This run uses the ASAP7 PDK with modified .lib files. The gates' delay, capacitance and power values were changed, so the results differ from those of the original ASAP7. The other PDK files (.lef, .gds, wire RC) are unchanged.

**src/rtl/cpu_types_pkg.sv**
```systemverilog
// Shared CPU-side types: RAM handshake state, arbiter grant state and the abort word.
package cpu_types_pkg;

  typedef logic [31:0] word_t;

  typedef enum logic [1:0] {FREE, BUSY, ACCESS, ERROR} ramstate_t;

  typedef enum logic [1:0] {IDLE, DGNT, IGNT} arbstate_t;

  localparam word_t BAD_WORD = 32'hBAD1BAD1;

endpackage

```
**src/rtl/mem_watchdog.sv**
```systemverilog
// Grant watchdog: counts granted cycles without ACCESS and flags the cycle that hits TIMEOUT-1.
module mem_watchdog #(
  parameter int unsigned TIMEOUT = 16
) (
  input  logic CLK,
  input  logic nRST,
  input  logic clear,
  input  logic tick,
  output logic expired
);

  localparam int unsigned CW = (TIMEOUT > 1) ? $clog2(TIMEOUT) : 1;
  localparam logic [CW-1:0] LAST = CW'(TIMEOUT - 1);

  logic [CW-1:0] count;

  always_ff @(posedge CLK or negedge nRST) begin
    if (!nRST) begin
      count <= '0;
    end else if (clear) begin
      count <= '0;
    end else if (tick) begin
      count <= count + 1'b1;
    end
  end

  assign expired = tick && (count == LAST);

endmodule

```
**src/rtl/mem_arbiter.sv**
```systemverilog
// Two-port (instruction/data) arbiter in front of a single RAM; data wins ties, round-robin on completion.
// Optional grant watchdog enabled by defining MEM_ARB_TIMEOUT_EN.
module mem_arbiter
  import cpu_types_pkg::*;
#(
  parameter int unsigned TIMEOUT = 16,
  parameter word_t       BAD     = BAD_WORD
) (
  input  logic      CLK,
  input  logic      nRST,
  input  logic      iREN,
  input  word_t     iaddr,
  output logic      iwait,
  output word_t     iload,
  input  logic      dREN,
  input  logic      dWEN,
  input  word_t     daddr,
  input  word_t     dstore,
  output logic      dwait,
  output word_t     dload,
  output logic      ramREN,
  output logic      ramWEN,
  output word_t     ramaddr,
  output word_t     ramstore,
  input  word_t     ramload,
  input  ramstate_t ramstate,
  output logic      err
);

  arbstate_t state, next_state;
  logic      dreq, access, granted, expired, done;

  assign dreq    = dREN | dWEN;
  assign access  = (ramstate == ACCESS);
  assign granted = (state != IDLE);
  assign done    = granted & (access | expired);

  always_ff @(posedge CLK or negedge nRST) begin
    if (!nRST) begin
      state <= IDLE;
    end else begin
      state <= next_state;
    end
  end

  // RAM-facing side depends only on the grant and the port inputs, never on ramstate.
  always_comb begin
    ramREN   = 1'b0;
    ramWEN   = 1'b0;
    ramaddr  = '0;
    ramstore = '0;
    case (state)
      DGNT: begin
        ramaddr  = daddr;
        ramstore = dstore;
        ramWEN   = dWEN;
        ramREN   = dREN & ~dWEN;
      end
      IGNT: begin
        ramaddr = iaddr;
        ramREN  = iREN;
      end
      default: ;
    endcase
  end

  always_comb begin
    next_state = state;
    iwait      = iREN;
    dwait      = dreq;
    iload      = '0;
    dload      = '0;
    case (state)
      IDLE: begin
        if (dreq) begin
          next_state = DGNT;
        end else if (iREN) begin
          next_state = IGNT;
        end
      end
      DGNT: begin
        dwait = ~done;
        if (access) begin
          dload = ramload;
        end else if (expired) begin
          dload = BAD;
        end
        if (done) begin
          next_state = iREN ? IGNT : (dreq ? DGNT : IDLE);
        end else if (!dreq) begin
          next_state = IDLE;
        end
      end
      IGNT: begin
        iwait = ~done;
        if (access) begin
          iload = ramload;
        end else if (expired) begin
          iload = BAD;
        end
        if (done) begin
          next_state = dreq ? DGNT : (iREN ? IGNT : IDLE);
        end else if (!iREN) begin
          next_state = IDLE;
        end
      end
      default: next_state = IDLE;
    endcase
  end

`ifdef MEM_ARB_TIMEOUT_EN
  logic wd_clear, wd_tick, err_q;

  // Restart the count whenever a grant begins, completes or is abandoned.
  assign wd_tick  = granted & ~access;
  assign wd_clear = ~granted | done | (next_state != state);

  mem_watchdog #(.TIMEOUT(TIMEOUT)) u_watchdog (
    .CLK     (CLK),
    .nRST    (nRST),
    .clear   (wd_clear),
    .tick    (wd_tick),
    .expired (expired)
  );

  always_ff @(posedge CLK or negedge nRST) begin
    if (!nRST) begin
      err_q <= 1'b0;
    end else if (expired) begin
      err_q <= 1'b1;
    end
  end

  assign err = err_q;
`else
  logic unused_timeout;

  assign unused_timeout = ^TIMEOUT;
  assign expired        = 1'b0;
  assign err            = 1'b0;
`endif

endmodule
```
**config.mk**
```make
export PLATFORM = asap7
export DESIGN_NAME = mem_arbiter
export DESIGN_NICKNAME = d
export VERILOG_FILES = /design/src/rtl/cpu_types_pkg.sv /design/src/rtl/mem_watchdog.sv /design/src/rtl/mem_arbiter.sv
export SDC_FILE = /design/constraint.sdc
export NUM_CORES = 1
export LEC_CHECK = 0
export ABC_AREA = 1
export BUFFER_PORTS_ARGS = -buffer_cell BUFx4_ASAP7_75t_R
export CAP_MARGIN = 20
export CORE_UTILIZATION = 30
export CORNER = WC
export CTS_BUF_LIST = BUFx8_ASAP7_75t_R
export CTS_CLUSTER_DIAMETER = 50
export DETAILED_ROUTE_END_ITERATION = 8
export GPL_ROUTABILITY_DRIVEN = 0
export PLACE_DENSITY_LB_ADDON = 0.05
export RECOVER_POWER = 50
export REMOVE_ABC_BUFFERS = 1
export SYNTH_ARGS = -nofsm -noshare
export SYNTH_HDL_FRONTEND = slang
export SYNTH_SLANG_ARGS = --single-unit
export WC_NLDM_LIB_FILES = /design/modified/asap7sc7p5t_AO_RVT_SS_nldm_211120.lib /design/modified/asap7sc7p5t_INVBUF_RVT_SS_nldm_220122.lib /design/modified/asap7sc7p5t_OA_RVT_SS_nldm_211120.lib /design/modified/asap7sc7p5t_SIMPLE_RVT_SS_nldm_211120.lib /design/modified/asap7sc7p5t_SEQ_RVT_SS_nldm_220123.lib
```
**constraint.sdc**
```tcl
# times in ps, capacitances in fF
create_clock -name CLK -period 605 [get_ports CLK]
set_clock_uncertainty 10 [all_clocks]
set_input_delay 30.25 -clock CLK [delete_from_list [all_inputs] [get_ports CLK]]
set_output_delay 30.25 -clock CLK [all_outputs]
set_load 3 [all_outputs]
```
**asap7_excerpts/config.mk**
```make
# From asap7/config.mk (excerpt)
# The design's config.mk overrides what is set with ?=.
export DONT_USE_CELLS          = *x1p*_ASAP7* *xp*_ASAP7*
export DONT_USE_CELLS          += SDF* ICG*
export PLACE_DENSITY ?= 0.60
export MIN_ROUTING_LAYER       ?= M2
export MIN_CLK_ROUTING_LAYER   ?= M4
export MAX_ROUTING_LAYER       ?= M7
```
**asap7_excerpts/tech.lef**
```lef
# From asap7/lef/asap7_tech_1x_201209.lef (excerpt)
LAYER M1
  TYPE ROUTING ;
  DIRECTION VERTICAL ;
  PITCH 0.036 ;
  WIDTH 0.018 ;
END M1
LAYER M2
  TYPE ROUTING ;
  DIRECTION HORIZONTAL ;
  WIDTH 0.018 ;
  PITCH 0.045 0.036 ;
END M2
LAYER M3
  TYPE ROUTING ;
  DIRECTION VERTICAL ;
  PITCH 0.036 ;
  WIDTH 0.018 ;
END M3
LAYER M4
  TYPE ROUTING ;
  DIRECTION HORIZONTAL ;
  PITCH 0.048 ;
  WIDTH 0.024 ;
END M4
LAYER M5
  TYPE ROUTING ;
  DIRECTION VERTICAL ;
  PITCH 0.048 ;
  WIDTH 0.024 ;
END M5
LAYER M6
  TYPE ROUTING ;
  DIRECTION HORIZONTAL ;
  PITCH 0.064 ;
  WIDTH 0.032 ;
END M6
LAYER M7
  TYPE ROUTING ;
  DIRECTION VERTICAL ;
  PITCH 0.064 ;
  WIDTH 0.032 ;
  TYPE ROUTING ;
  DIRECTION VERTICAL ;
END M7
# From asap7/lef/asap7sc7p5t_28_R_1x_220121a.lef (excerpt)
SITE asap7sc7p5t
  CLASS CORE ;
  SIZE 0.054 BY 0.270 ;
END asap7sc7p5t
```
**asap7_excerpts/setRC.tcl**
```tcl
# From asap7/setRC.tcl (excerpt)
# Resistance in kohm and capacitance in fF, per um of wire. Final timing uses extracted values instead.
set_layer_rc -layer M2 -resistance 4.62311E-02 -capacitance 1.84542E-01
set_layer_rc -layer M3 -resistance 3.63251E-02 -capacitance 1.53955E-01
set_layer_rc -layer M4 -resistance 2.03083E-02 -capacitance 1.89434E-01
set_layer_rc -layer M5 -resistance 1.93005E-02 -capacitance 1.71593E-01
set_layer_rc -layer M6 -resistance 1.18619E-02 -capacitance 1.76146E-01
set_layer_rc -layer M7 -resistance 1.25311E-02 -capacitance 1.47030E-01
set_wire_rc -signal -resistance 3.23151E-02 -capacitance 1.73323E-01
set_wire_rc -clock -resistance 5.13971E-02 -capacitance 1.44549E-01
```
**asap7_excerpts/modified/cells.lib**
```liberty
/* Modified .lib (not the original ASAP7 values) */
/* Excerpt of the modified library that the flow read. It holds, for a selection of cell families,
   the type with the most total area after synthesis of the first run. It also covers part of the
   worst setup path after synthesis of the first run. Some of that path's arcs have their delay
   table, with only the index points near the path's slews and loads. The other tables are samples,
   cut to their first index points. All files have the units and conditions of the first. Everything
   else is left out. */
/* /design/modified/asap7sc7p5t_AO_RVT_SS_nldm_211120.lib (modified) */
library (asap7sc7p5t_AO_RVT_SS_nldm_211120) {
  delay_model : table_lookup;
  capacitive_load_unit (1,ff);
  leakage_power_unit : "1pW";
  time_unit : "1ps";
  voltage_unit : "1V";
  nom_voltage : 0.63;
  lu_table_template (delay_template_7x7_x1) {
    variable_1 : input_net_transition;
    variable_2 : total_output_net_capacitance;
  }
  power_lut_template (power_template_7x7_x1) {
    variable_1 : input_transition_time;
    variable_2 : total_output_net_capacitance;
  }
  cell (AO22x1_ASAP7_75t_R) {
    area : 0.13122;
    leakage_power () {
      value : 1797.04;
    }
    pin (Y) {
      direction : output;
      function : "(A1 * A2) + (B1 * B2)";
      timing () {
        related_pin : "A1";
        timing_sense : positive_unate;
        timing_type : combinational;
        cell_rise (delay_template_7x7_x1) {
          index_1 ("5, 10, 20");
          index_2 ("0.72, 1.44, 2.88");
          values ( \
            "22.3863, 26.5559, 33.9048", \
            "23.3826, 27.5517, 34.8987", \
            "25.2825, 29.4472, 36.7987" \
          );
        }
      }
      internal_power () {
        related_pin : "B2";
        when : "(!A1 * !A2 * B1)";
        rise_power (power_template_7x7_x1) {
          index_1 ("5, 10");
          index_2 ("0.72, 1.44");
          values ( \
            "0.097493, 0.10113", \
            "0.0956516, 0.0990656" \
          );
        }
      }
    }
    pin (A1) {
      direction : input;
      capacitance : 0.371734;
    }
    pin (A2) {
      direction : input;
      capacitance : 0.407327;
    }
    pin (B1) {
      direction : input;
      capacitance : 0.395697;
    }
    pin (B2) {
      direction : input;
      capacitance : 0.423058;
    }
  }
}
/* /design/modified/asap7sc7p5t_INVBUF_RVT_SS_nldm_220122.lib (modified) */
library (asap7sc7p5t_INVBUF_RVT_SS_nldm_211120) {
  lu_table_template (delay_template_7x7_x1) {
    variable_1 : input_net_transition;
    variable_2 : total_output_net_capacitance;
  }
  power_lut_template (power_template_7x7_x1) {
    variable_1 : input_transition_time;
    variable_2 : total_output_net_capacitance;
  }
  cell (BUFx12f_ASAP7_75t_R) {
    area : 0.26244;
    pin (Y) {
      direction : output;
      function : "A";
      timing () {
        related_pin : "A";
        timing_sense : positive_unate;
        timing_type : combinational;
        cell_rise (delay_template_7x7_x1) {
          index_1 ("5, 10, 20, 40");
          index_2 ("5.76, 11.52");
          values ( \
            "25.1017, 29.8268", \
            "27.3851, 32.1115", \
            "31.7501, 36.4458", \
            "39.54, 44.2792" \
          );
        }
      }
    }
    pin (A) {
      direction : input;
      capacitance : 1.76239;
    }
  }
  cell (BUFx2_ASAP7_75t_R) {
    area : 0.0729;
    leakage_power () {
      value : 1753.89;
    }
    pin (Y) {
      direction : output;
      function : "A";
      internal_power () {
        related_pin : "A";
        rise_power (power_template_7x7_x1) {
          index_1 ("5, 10, 20");
          index_2 ("1.44, 2.88, 5.76");
          values ( \
            "0.156105, 0.163215, 0.168779", \
            "0.153947, 0.160819, 0.166442", \
            "0.149199, 0.155022, 0.160959" \
          );
        }
      }
    }
    pin (A) {
      direction : input;
      capacitance : 0.410265;
    }
  }
  cell (BUFx6f_ASAP7_75t_R) {
    area : 0.1458;
    pin (Y) {
      direction : output;
      function : "A";
      timing () {
        related_pin : "A";
        timing_sense : positive_unate;
        timing_type : combinational;
        cell_rise (delay_template_7x7_x1) {
          index_1 ("5, 10, 20");
          index_2 ("2.88, 5.76");
          values ( \
            "24.6402, 29.1856", \
            "26.9225, 31.5452", \
            "31.3084, 35.8158" \
          );
        }
      }
    }
    pin (A) {
      direction : input;
      capacitance : 0.906584;
    }
  }
  cell (INVx1_ASAP7_75t_R) {
    area : 0.04374;
    leakage_power () {
      value : 1103.17;
    }
    pin (Y) {
      direction : output;
      function : "!A";
    }
    pin (A) {
      direction : input;
      capacitance : 0.422499;
    }
  }
  cell (INVx3_ASAP7_75t_R) {
    area : 0.0729;
    pin (Y) {
      direction : output;
      function : "!A";
      timing () {
        related_pin : "A";
        timing_sense : negative_unate;
        timing_type : combinational;
        cell_rise (delay_template_7x7_x1) {
          index_1 ("20, 40, 80");
          index_2 ("1.44, 2.88, 5.76, 11.52, 23.04");
          values ( \
            "10.8812, 14.189, 19.4804, 30.1763, 51.3431", \
            "14.3397, 18.9369, 25.8578, 36.715, 57.8135", \
            "18.6986, 25.0817, 34.857, 49.0112, 70.8264" \
          );
        }
      }
    }
    pin (A) {
      direction : input;
      capacitance : 1.19878;
    }
  }
}
/* /design/modified/asap7sc7p5t_OA_RVT_SS_nldm_211120.lib (modified) */
library (asap7sc7p5t_OA_RVT_SS_nldm_211120) {
  lu_table_template (delay_template_7x7_x1) {
    variable_1 : input_net_transition;
    variable_2 : total_output_net_capacitance;
  }
  cell (OAI21x1_ASAP7_75t_R) {
    area : 0.11664;
    leakage_power () {
      value : 1641.92;
    }
    pin (Y) {
      direction : output;
      function : "(!A1 * !A2) + (!B)";
      timing () {
        related_pin : "A1";
        timing_sense : negative_unate;
        timing_type : combinational;
        cell_rise (delay_template_7x7_x1) {
          index_1 ("5, 10");
          index_2 ("0.72, 1.44");
          values ( \
            "10.4273, 13.6539", \
            "11.4008, 14.6121" \
          );
        }
      }
    }
    pin (A1) {
      direction : input;
      capacitance : 0.81231;
    }
    pin (A2) {
      direction : input;
      capacitance : 0.69075;
    }
    pin (B) {
      direction : input;
      capacitance : 0.922372;
    }
  }
}
/* /design/modified/asap7sc7p5t_SIMPLE_RVT_SS_nldm_211120.lib (modified) */
library (asap7sc7p5t_SIMPLE_RVT_SS_nldm_211120) {
  lu_table_template (delay_template_7x7_x1) {
    variable_1 : input_net_transition;
    variable_2 : total_output_net_capacitance;
  }
  power_lut_template (power_template_7x7_x1) {
    variable_1 : input_transition_time;
    variable_2 : total_output_net_capacitance;
  }
  cell (AND3x1_ASAP7_75t_R) {
    area : 0.08748;
    leakage_power () {
      value : 1749.05;
    }
    pin (Y) {
      direction : output;
      function : "(A * B * C)";
      timing () {
        related_pin : "A";
        timing_sense : positive_unate;
        timing_type : combinational;
        cell_rise (delay_template_7x7_x1) {
          index_1 ("10, 20");
          index_2 ("0.72, 1.44");
          values ( \
            "25.5243, 29.9723", \
            "27.6524, 32.1135" \
          );
        }
      }
      internal_power () {
        related_pin : "C";
        rise_power (power_template_7x7_x1) {
          index_1 ("5, 10, 20");
          index_2 ("0.72, 1.44, 2.88");
          values ( \
            "0.0815787, 0.0846102, 0.0877273", \
            "0.0796318, 0.082596, 0.0857099", \
            "0.0769199, 0.0796964, 0.0827434" \
          );
        }
      }
    }
    pin (A) {
      direction : input;
      capacitance : 0.427961;
    }
    pin (B) {
      direction : input;
      capacitance : 0.398684;
    }
    pin (C) {
      direction : input;
      capacitance : 0.398068;
    }
  }
  cell (NAND2x1_ASAP7_75t_R) {
    area : 0.08748;
    leakage_power () {
      value : 856.716;
    }
    pin (Y) {
      direction : output;
      function : "(!A) + (!B)";
    }
    pin (A) {
      direction : input;
      capacitance : 0.767666;
    }
    pin (B) {
      direction : input;
      capacitance : 0.767289;
    }
  }
  cell (NAND2x2_ASAP7_75t_R) {
    area : 0.1458;
    pin (Y) {
      direction : output;
      function : "(!A) + (!B)";
      timing () {
        related_pin : "B";
        timing_sense : negative_unate;
        timing_type : combinational;
        cell_fall (delay_template_7x7_x1) {
          index_1 ("20, 40");
          index_2 ("1.44, 2.88, 5.76");
          values ( \
            "11.2156, 14.1739, 19.3601", \
            "14.411, 18.5179, 24.9022" \
          );
        }
      }
    }
    pin (A) {
      direction : input;
      capacitance : 1.48671;
    }
    pin (B) {
      direction : input;
      capacitance : 1.58609;
    }
  }
  cell (NOR2x2_ASAP7_75t_R) {
    area : 0.1458;
    leakage_power () {
      value : 2055.85;
    }
    pin (Y) {
      direction : output;
      function : "(!A * !B)";
      timing () {
        related_pin : "A";
        timing_sense : negative_unate;
        timing_type : combinational;
        cell_rise (delay_template_7x7_x1) {
          index_1 ("5, 10");
          index_2 ("1.44, 2.88, 5.76");
          values ( \
            "12.0169, 16.0823, 24.1093", \
            "13.4138, 17.5075, 25.5645" \
          );
        }
      }
    }
    pin (A) {
      direction : input;
      capacitance : 1.55671;
    }
    pin (B) {
      direction : input;
      capacitance : 1.65741;
    }
  }
  cell (TIEHIx1_ASAP7_75t_R) {
    area : 0.04374;
    leakage_power () {
      value : 1.20752;
    }
    pin (H) {
      direction : output;
      function : "1";
    }
  }
}
/* /design/modified/asap7sc7p5t_SEQ_RVT_SS_nldm_220123.lib (modified) */
library (asap7sc7p5t_SEQ_RVT_SS_nldm_220123) {
  lu_table_template (delay_template_7x7) {
    variable_1 : input_net_transition;
    variable_2 : total_output_net_capacitance;
  }
  cell (DFFASRHQNx1_ASAP7_75t_R) {
    area : 0.37908;
    leakage_power () {
      value : 3363.69;
    }
    pin (QN) {
      direction : output;
      function : "IQN";
      timing () {
        related_pin : "CLK";
        timing_sense : non_unate;
        timing_type : rising_edge;
        cell_fall (delay_template_7x7) {
          index_1 ("5, 10, 20");
          index_2 ("1.44, 2.88, 5.76");
          values ( \
            "90.5954, 104.933, 125.688", \
            "92.4671, 106.808, 127.549", \
            "96.182, 110.527, 131.278" \
          );
        }
      }
    }
    pin (CLK) {
      direction : input;
      capacitance : 0.347186;
    }
    pin (D) {
      direction : input;
      capacitance : 0.422249;
    }
    pin (RESETN) {
      direction : input;
      capacitance : 0.56322;
    }
    pin (SETN) {
      direction : input;
      capacitance : 0.821128;
    }
    ff (IQN,IQNN) {
      clear : "!SETN";
      clocked_on : "CLK";
      next_state : "!D";
      preset : "!RESETN";
    }
  }
}
```
(results with the modified .lib)
[Use of the excerpt's cells after synthesis of the first run]
Instances and area
  AND3x1: number 98, area 8.573 um^2
  BUFx2: number 80, area 5.832 um^2
  AO22x1: number 22, area 2.887 um^2
  BUFx6f: number 16, area 2.333 um^2
  OAI21x1: number 7, area 0.816 um^2
  DFFASRHQNx1: number 2, area 0.758 um^2
  BUFx12f: number 2, area 0.525 um^2
  INVx1: number 8, area 0.350 um^2
  NAND2x1: number 4, area 0.350 um^2
  NOR2x2: number 2, area 0.292 um^2
  INVx3: number 2, area 0.146 um^2
  NAND2x2: number 1, area 0.146 um^2
  TIEHIx1: number 1, area 0.044 um^2
  types not in the excerpt (8): number 49, area 4.884 um^2
  total: number 294, area 27.935 um^2

[Cell delays on the worst setup path before layout of the first run]
No wires, ideal clock.
Start of the path
  kind: register to output
  launch clock arrival: 0.0 ps
Arcs
  DFFASRHQNx1: timing arc CLK -> QN, edges rise -> fall, input transition 0.0 ps, load 3.26 fF, cell delay 105.8 ps
  INVx3: timing arc A -> Y, edges fall -> rise, input transition 64.3 ps, load 6.18 fF, cell delay 32.3 ps
  NAND2x2: timing arc B -> Y, edges rise -> fall, input transition 39.3 ps, load 3.35 fF, cell delay 19.4 ps
  INVx3: timing arc A -> Y, edges fall -> rise, input transition 21.9 ps, load 2.71 fF, cell delay 14.2 ps
  BUFx12f: timing arc A -> Y, edges rise -> rise, input transition 16.4 ps, load 6.90 fF, cell delay 31.1 ps
  BUFx12f: timing arc A -> Y, edges rise -> rise, input transition 18.5 ps, load 4.27 fF, cell delay 29.9 ps
  AND3x1: timing arc A -> Y, edges rise -> rise, input transition 14.7 ps, load 0.91 fF, cell delay 27.7 ps
  BUFx6f: timing arc A -> Y, edges rise -> rise, input transition 17.6 ps, load 3.00 fF, cell delay 30.4 ps
At the end point
  arrival: 290.8 ps
  data required time: 564.8 ps
  setup slack: 273.9 ps

(results with the modified .lib)
==> summary.txt, run 1 <==
Final ANT Viol Nets - 0
die area - 135.7 um^2
drt pass-1 iters - 4
Crit-path slowest cell - NOR2x2
vias in the first global route - 3,096
largest net degree at the start of global routing - 69
synth-to-layout area growth - 67.38%
Worst-path clk slew - 14 ps
critical setup path kind - reg -> out
port bufs - 266
crit path launch type - flop
final instance area - 46.76 um^2
top_reg_cell synth - DFFASRHQNx1
ANT cells - 0
TritonCTS buffer count - 3
Pwr Total - 0.0003049 W
die width - 11.65 um
final net count - 579
area share of the largest cell type after synthesis - 0.3069
worst hold path class - in -> async
Reg-to-Reg End - state[1]
final setup violation count - 0
Clock Latency Late Sink - 68 ps
share of cells above drive strength 1 - 0.6538
CTS tree - done
Largest regs - state: 2 flops
initial DRC count - 77
Crit path required time - 565 ps
r2r worst-path depth - 5
Post-synth ARST share - 1.000
Critical Path AT - 484 ps
initial core utilization - 0.3075
Yosys reg bits - 2
H-tree depth - 1
cells after synthesis - 294
Synth Warn # - 1
Max Slew Vio Count - 0
Pwr per Cell Area - 6522 nW/um^2
most common cell in the netlist - AND3x1
total negative slack - 0 ps
Max clock buf depth - 2
row cnt - 35
dpl hpwl - 928.3 um
VDD IR-drop max - 2375 uV
largest area contributor in the netlist - AND3x1
core area - 90.83 um^2
final hold violations - 0
Bufs and invs on worst path - 3
worst r2r src - state[0]
top cells by count, synth - 98 x AND3x1, 80 x BUFx2, 27 x BUFx3, 22 x AO22x1, 16 x BUFx6f
Wirelength per Cell - 2.135 um
register name with the most flops - state
via count - 3,080
Static Leak - 817.2 nW
CP max stage delay - 117 ps
maximum clock frequency - 1.906 GHz
top cells by area, synth - AND3x1 31%, BUFx2 21%, AO22x1 10%
die height - 11.65 um
Largest register FFs - 2
Distinct cells, synth - 21
unrepaired setup endpoints after global routing - false
top cell family by delay on the critical path - buffers and inverters
CP cell instances - INVx3 > NOR2x2 > INVx1 > OAI21x1 > BUFx4
relative slew slack - 0.1454
clock root cell - BUFx8
reg-to-reg slack, setup - 231 ps
Final Cycle Share - 0.8672
first-pass GRT wire length - 1.618 mm
status - finished, final reports clean
worst slew pin tran - 273.5 ps
Seq/Total Area, Yosys - 0.02714
placed instance area - 46.09 um^2
final wirelength - 1.093 mm
Fillers - 524
DRC errors left - 0
max-cap viol count - 0
post-route minimum period - 524.7 ps
post-layout util - 0.5148
DR vias/cell - 6.016
total track usage - 0.09316
Congestion Overflow GR - 0
crit end category - primary output
clk sinks - 2
worst-path fanout max - 65
io pins - 268
Mean Syn Cell Area - 0.09502 um^2
Cell Area, Synth - 27.94 um^2
CP Depth - 5
## cells in the final DEF, fill, tap and decap left out, drive strengths merged
| cell type | n |
|---|---|
| BUF | 273 |
| AND3 | 98 |
| AO22 | 32 |
| OAI21 | 7 |
| NOR2 | 5 |
| TIEHI | 2 |
| TIELO | 1 |
| DFFASRHQN | 2 |
| AOI21 | 1 |
| NAND2 | 5 |
| AO21 | 4 |
| AND2 | 2 |
| INV | 10 |
## through the flow
stage | instances | setup slack [ps] | hold WS, ps
2_1_floorplan | 169 | 161.5 | -8.280
3_3_place_gp | 506 | 166.1 | 23.93
3_5_place_dp | 506 | 166.2 | 23.82
4_1_cts | 512 | 91.81 | 9.827
5_1_grt | 512 | 59.62 | 11.48
6_report | 512 | 80.33 | 8.818
## layout make-up
class | instances | area [um^2] | area share
tie cells | 3 | 0.1312 | 0.002806
inverters | 10 | 0.4957 | 0.01060
well taps | 70 | 2.041 | 0.04365
repair buffers | 270 | 27.44 | 0.5868
multi-input cells | 154 | 15.37 | 0.3287
flip-flops and latches | 2 | 0.7582 | 0.01621
clock buffers | 3 | 0.5249 | 0.01123
## layer usage
| layer | GRT usage | wire [um] |
|---|---|---|
| M7 | 0 | 0 |
| M4 | 0.08720 | 236 |
| M5 | 0.06703 | 142 |
| M3 | 0.1579 | 426 |
| M2 | 0.1555 | 288 |
| M6 | 0 | 0 |
## power breakdown
part           switching [W]    total, W  internal [W]
combinational       0.000129    0.000280      0.000150
clock             0.00000184   0.0000167     0.0000148
sequential        0.00000213  0.00000802    0.00000589
## how the worst max path moves through the flow
stage             start    endpoint  slack [ps]
2_1_floorplan  state[1]  ramaddr[0]         161
3_3_place_gp   state[0]       iwait         166
3_5_place_dp   state[0]       iwait         166
4_1_cts        state[0]       iwait          92
5_1_grt        state[0]   dload[23]          60
6_report       state[0]       iwait          80
## cell families after synthesis
kind of cell | synth area share
buf+inv | 0.4175
simple gates | 0.3507
compound gates | 0.2015
flops | 0.02714
other cells | 0.003132
## worst reg2reg max path: stages (launching register included)
cell         delay, ps
DFFASRHQNx1        113
INVx3               61
NAND2x1             39
INVx3               77
OAI21x1             29
OAI21x1             14
## repair_timing
action / 4_1_cts / 5_1_grt
endpoints found under the hold margin: 3 / 0
setup buffers: 0 / 0
resized for setup: 0 / 0
hold buffers: 3 / 0
setup endpoints to repair: 0 / 0
Power figures use the tool's default switching activity.
==> run 2, diff against run 1 <==
--- a/config.mk
+++ b/config.mk
@@ -8,6 +8,7 @@
 export ABC_AREA = 1
 export BUFFER_PORTS_ARGS = -buffer_cell BUFx4_ASAP7_75t_R
 export CAP_MARGIN = 20
+export CORE_ASPECT_RATIO = 0.9
 export CORE_UTILIZATION = 30
 export CORNER = WC
 export CTS_BUF_LIST = BUFx8_ASAP7_75t_R
(results with the modified .lib)
==> summary.txt, run 2 (same netlist as run 1, synthesis figures left out) <==
max-cap viol count - 0
post-route minimum period - 548.0 ps
Crit-path slowest cell - DFFASRHQNx1
clk sinks - 2
DRC errors left - 0
die area - 135.8 um^2
io pins - 268
die width - 12.17 um
initial core utilization - 0.3105
worst-path fanout max - 66
FF+latch area - 0.7582 um^2
row cnt - 33
final setup margin - 56.97 ps
relative slew slack - 0.1628
Clock Latency Late Sink - 68 ps
CP max stage delay - 114 ps
H-tree depth - 1
CP cell instances - INVx3 > NAND2x2 > INVx2 > AND3x1 > BUFx4
synth-to-layout area growth - 67.12%
Top Usage Layer GRT - M2
Largest regs - state: 2 flops
most common cell after layout, fill and taps aside - BUFx4
Max clock buf depth - 2
DR vias/cell - 5.998
register name with the most flops - state
die height - 11.15 um
Crit path required time - 565 ps
M4 Usage GRT - 0.09272
CTS tree - done
clock root cell - BUFx8
M2 WL - 312 um
share of cells above drive strength 1 - 0.6561
total negative slack - 0 ps
Final ANT Viol Nets - 0
M3 Wirelength - 396 um
initial DRC count - 62
final hold violations - 0
worst slew pin tran - 267.9 ps
Static Leak - 817.1 nW
Worst-path clk slew - 15 ps
ANT cells - 0
largest net degree at the start of global routing - 69
crit path launch type - flop
crit end category - primary output
Post-CTS Resized - 0
GRT M2 Usage - 0.1634
M3 usage - 0.1497
worst hold path class - in -> async
final wirelength - 1.089 mm
first-pass GRT wire length - 1.599 mm
unrepaired setup endpoints after global routing - false
TritonCTS buffer count - 3
maximum clock frequency - 1.825 GHz
Fillers - 526
vias in the first global route - 3,063
critical setup path kind - reg -> out
Multi-input gate area - 15.43 um^2
Wirelength per Cell - 2.144 um
Pwr per Cell Area - 6566 nW/um^2
Congestion Overflow GR - 0
total track usage - 0.09202
via count - 3,047
status - finished, final reports clean
Critical Path AT - 508 ps
core area - 89.97 um^2
M4 WL - 246 um
Final Cycle Share - 0.9058
VDD IR-drop max - 2161 uV
Max Slew Vio Count - 0
Largest register FFs - 2
Setup WS pre-CTS - 166.9 ps
drt pass-1 iters - 4
commonest cells after routing, fill and taps aside - 266 x BUFx4, 98 x AND3x1, 22 x AO22x1
final setup violation count - 0
final net count - 579
port bufs - 266
dpl hpwl - 925.8 um
## run 2: layout make-up
type,instances,share of cell area
Clock buffer,3,0.01124
Inverter,10,0.01031
Multi-Input combinational cell,154,0.3304
Sequential cell,2,0.01624
Tap cell,66,0.04122
Tie cell,3,0.002811
Timing Repair Buffer,270,0.5878
## run 2: worst max-delay path, delay by kind of cell, from the launching register on
family	cells	cell delay [ps]
flops	1	114
buf+inv	3	221
simple gates	2	84
## run 2: path summary, 6_finish.rpt
path,end,cells after the start,slack (ps),startpoint
setup / recovery,dload[25],5,57,state[0]
hold / removal,state[0],3,9,nRST
setup reg to reg,state[1],5,206,state[0]
hold reg to reg,state[1],3,122,state[0]
max in group asynchronous,state[1],3,562,nRST
min in group CLK,state[1],6,13,ramstate[0]
## run 2: stage by stage
stage | utilization | instance area [um^2] | total power, W | hold WS [ps] | cells
3_5_place_dp | 0.5109 | 45.97 | 0.0002908 | 24.28 | 502
3_3_place_gp | 0.5109 | 45.97 | 0.0002915 | 23.95 | 502
6_report | 0.5189 | 46.69 | 0.0003065 | 9.422 | 508
5_1_grt | 0.5189 | 46.69 | 0.0003195 | 10.75 | 508
2_1_floorplan | - | 16.81 | 0.0001548 | -8.280 | 169
4_1_cts | 0.5192 | 46.71 | 0.0003083 | 10.39 | 508
## run 2: repair_timing
item / CTS / global route
setup buffers: 0 / 0
hold buffers: 3 / 0
hold endpoints to repair: 3 / 0
## run 2: where the power goes
part	switching, W	leakage (nW)	internal (W)
clock	0.00000189	9.21	0.0000148
combinational	0.000130	804	0.000151
sequential	0.00000240	3.82	0.00000589
## run 2: layer usage
| metal | share of wire | vias up |
|---|---|---|
| M7 | 0 | - |
| M6 | 0 | 0 |
| M5 | 0.12 | 2 |
| M4 | 0.23 | 144 |
| M3 | 0.36 | 338 |
| M2 | 0.29 | 1352 |
| M1 | - | 1211 |
==> run 3, diff against run 2 <==
==> constraint.sdc (replaced) <==
# times in ps, capacitances in fF
create_clock -name CLK -period 640 [get_ports CLK]
set_clock_uncertainty 10 [all_clocks]
set_input_delay 32 -clock CLK [delete_from_list [all_inputs] [get_ports CLK]]
set_output_delay 32 -clock CLK [all_outputs]
set_load 3 [all_outputs]
(results with the modified .lib)
==> summary.txt, run 3 (same netlist as run 1, synthesis figures left out) <==
status - finished, final reports clean
initial DRC count - 17
critical path endpoint - ramaddr[9]
worst r2r src - state[0]
post-route minimum period - 518.0 ps
Wirelength per Cell - 2.170 um
H-tree depth - 1
vias in the first global route - 3,062
CTS tree - done
Final Cycle Share - 0.8094
final wirelength - 1.100 mm
share of cells above drive strength 1 - 0.6531
clk sinks - 2
unrepaired setup endpoints after global routing - false
worst slew pin tran - 268.4 ps
Fillers - 511
largest net degree at the start of global routing - 69
Final ANT Viol Nets - 0
most common cell after layout, fill and taps aside - BUFx4
Largest regs - state: 2 flops
via count - 3,154
ANT cells - 0
M3 Wirelength - 414 um
Worst-path clk slew - 14 ps
Crit path required time - 598 ps
Clock Latency Late Sink - 68 ps
postcts setup bufs - 0
Pwr Total - 0.0002878 W
relative slew slack - 0.1611
total track usage - 0.09186
reg-to-reg slack, setup - 267 ps
Post-CTS Resized - 0
dpl hpwl - 945.3 um
register name with the most flops - state
Pwr per Cell Area - 6180 nW/um^2
final net count - 578
CP max stage delay - 118 ps
io pins - 268
Max clock buf depth - 2
total negative slack - 0 ps
DR vias/cell - 6.221
first-pass GRT wire length - 1.605 mm
die area - 135.8 um^2
drt pass-1 iters - 4
VDD IR-drop max - 2337 uV
M2 WL - 319 um
Critical Path AT - 476 ps
crit end category - primary output
die height - 11.15 um
DRC errors left - 0
critical setup path kind - reg -> out
Max Slew Vio Count - 0
maximum clock frequency - 1.930 GHz
Crit-path slowest cell - NOR2x2
CP Depth - 4
M4 WL - 231 um
Hold Buf Count CTS - 2
port bufs - 266
Static Leak - 816.3 nW
core area - 89.97 um^2
Largest register FFs - 2
worst hold path class - in -> reg
row cnt - 33
max-cap viol count - 0
top cell family by delay on the critical path - simple AND/OR/NAND/NOR gates
Congestion Overflow GR - 0
Reg-to-Reg End - state[1]
clock root cell - BUFx8
initial core utilization - 0.3105
synth-to-layout area growth - 66.70%
TritonCTS buffer count - 3
commonest cells after routing, fill and taps aside - 266 x BUFx4, 98 x AND3x1, 22 x AO22x1
final hold violations - 0
die width - 12.17 um
CP cell instances - INVx3 > NOR2x2 > AO22x2 > BUFx4
Worst Setup SP - state[0]
r2r worst-path depth - 5
Bufs and invs on worst path - 2
final setup violation count - 0
worst-path fanout max - 65
crit path launch type - flop
run 3: cell types whose count changed in the layout (fill, tap and decap cells not counted), sizes merged:
cell / before / now
BUF: 273 / 272
run 3: stage by stage:
step	setup WS, ps	cell area [um^2]	util	std cells	hold slack [ps]
after detailed placement	203.1	45.97	0.5109	502	26.02
final	122.0	46.57	0.5176	507	1.403
after floorplan	194.7	16.81	-	169	-6.530
after CTS	129.6	46.64	0.5184	507	2.023
after global routing	98.83	46.57	0.5176	507	3.879
after global placement	202.6	45.97	0.5109	502	25.69
run 3: cell type report:
| class | instances | area, um^2 | area share |
|---|---|---|---|
| tie cells | 3 | 0.1312 | 0.002818 |
| well taps | 66 | 1.925 | 0.04133 |
| inverters | 10 | 0.4957 | 0.01064 |
| repair buffers | 269 | 27.37 | 0.5877 |
| flip-flops and latches | 2 | 0.7582 | 0.01628 |
| clock buffers | 3 | 0.5249 | 0.01127 |
| multi-input cells | 154 | 15.37 | 0.3300 |
run 3: where the power goes:
group          internal (W)  switching [W]   total (W)
Sequential       0.00000557     0.00000203  0.00000760
Combinational      0.000142       0.000122    0.000265
Clock             0.0000140     0.00000153   0.0000156
Total              0.000161       0.000126    0.000288
run 3: worst min-delay path by stage:
| stage | slack [ps] | start | endpoint | cells past startpoint |
|---|---|---|---|---|
| finish | 1 | ramstate[1] | state[1] | 4 |
| CTS | 2 | ramstate[1] | state[1] | 4 |
| global placement | 26 | nRST | state[1] | 1 |
| detailed placement | 26 | nRST | state[1] | 1 |
| floorplan | -7 | nRST | state[0] | 0 |
| global route | 4 | ramstate[1] | state[1] | 4 |
run 3: metal layers:
| metal | part of all wire | track usage | up-vias |
|---|---|---|---|
| M1 | - | - | 1209 |
| M2 | 0.29 | 0.1705 | 1451 |
| M3 | 0.38 | 0.1517 | 351 |
| M4 | 0.21 | 0.07864 | 143 |
| M5 | 0.12 | 0.05870 | 0 |
| M6 | 0 | 0 | 0 |
| M7 | 0 | 0 | - |
run 3: tightest hold or removal path, cell delays in order:
cell     delay, ps
BUFx4           34
NAND2x1         13
NAND2x1         15
OAI21x1          7
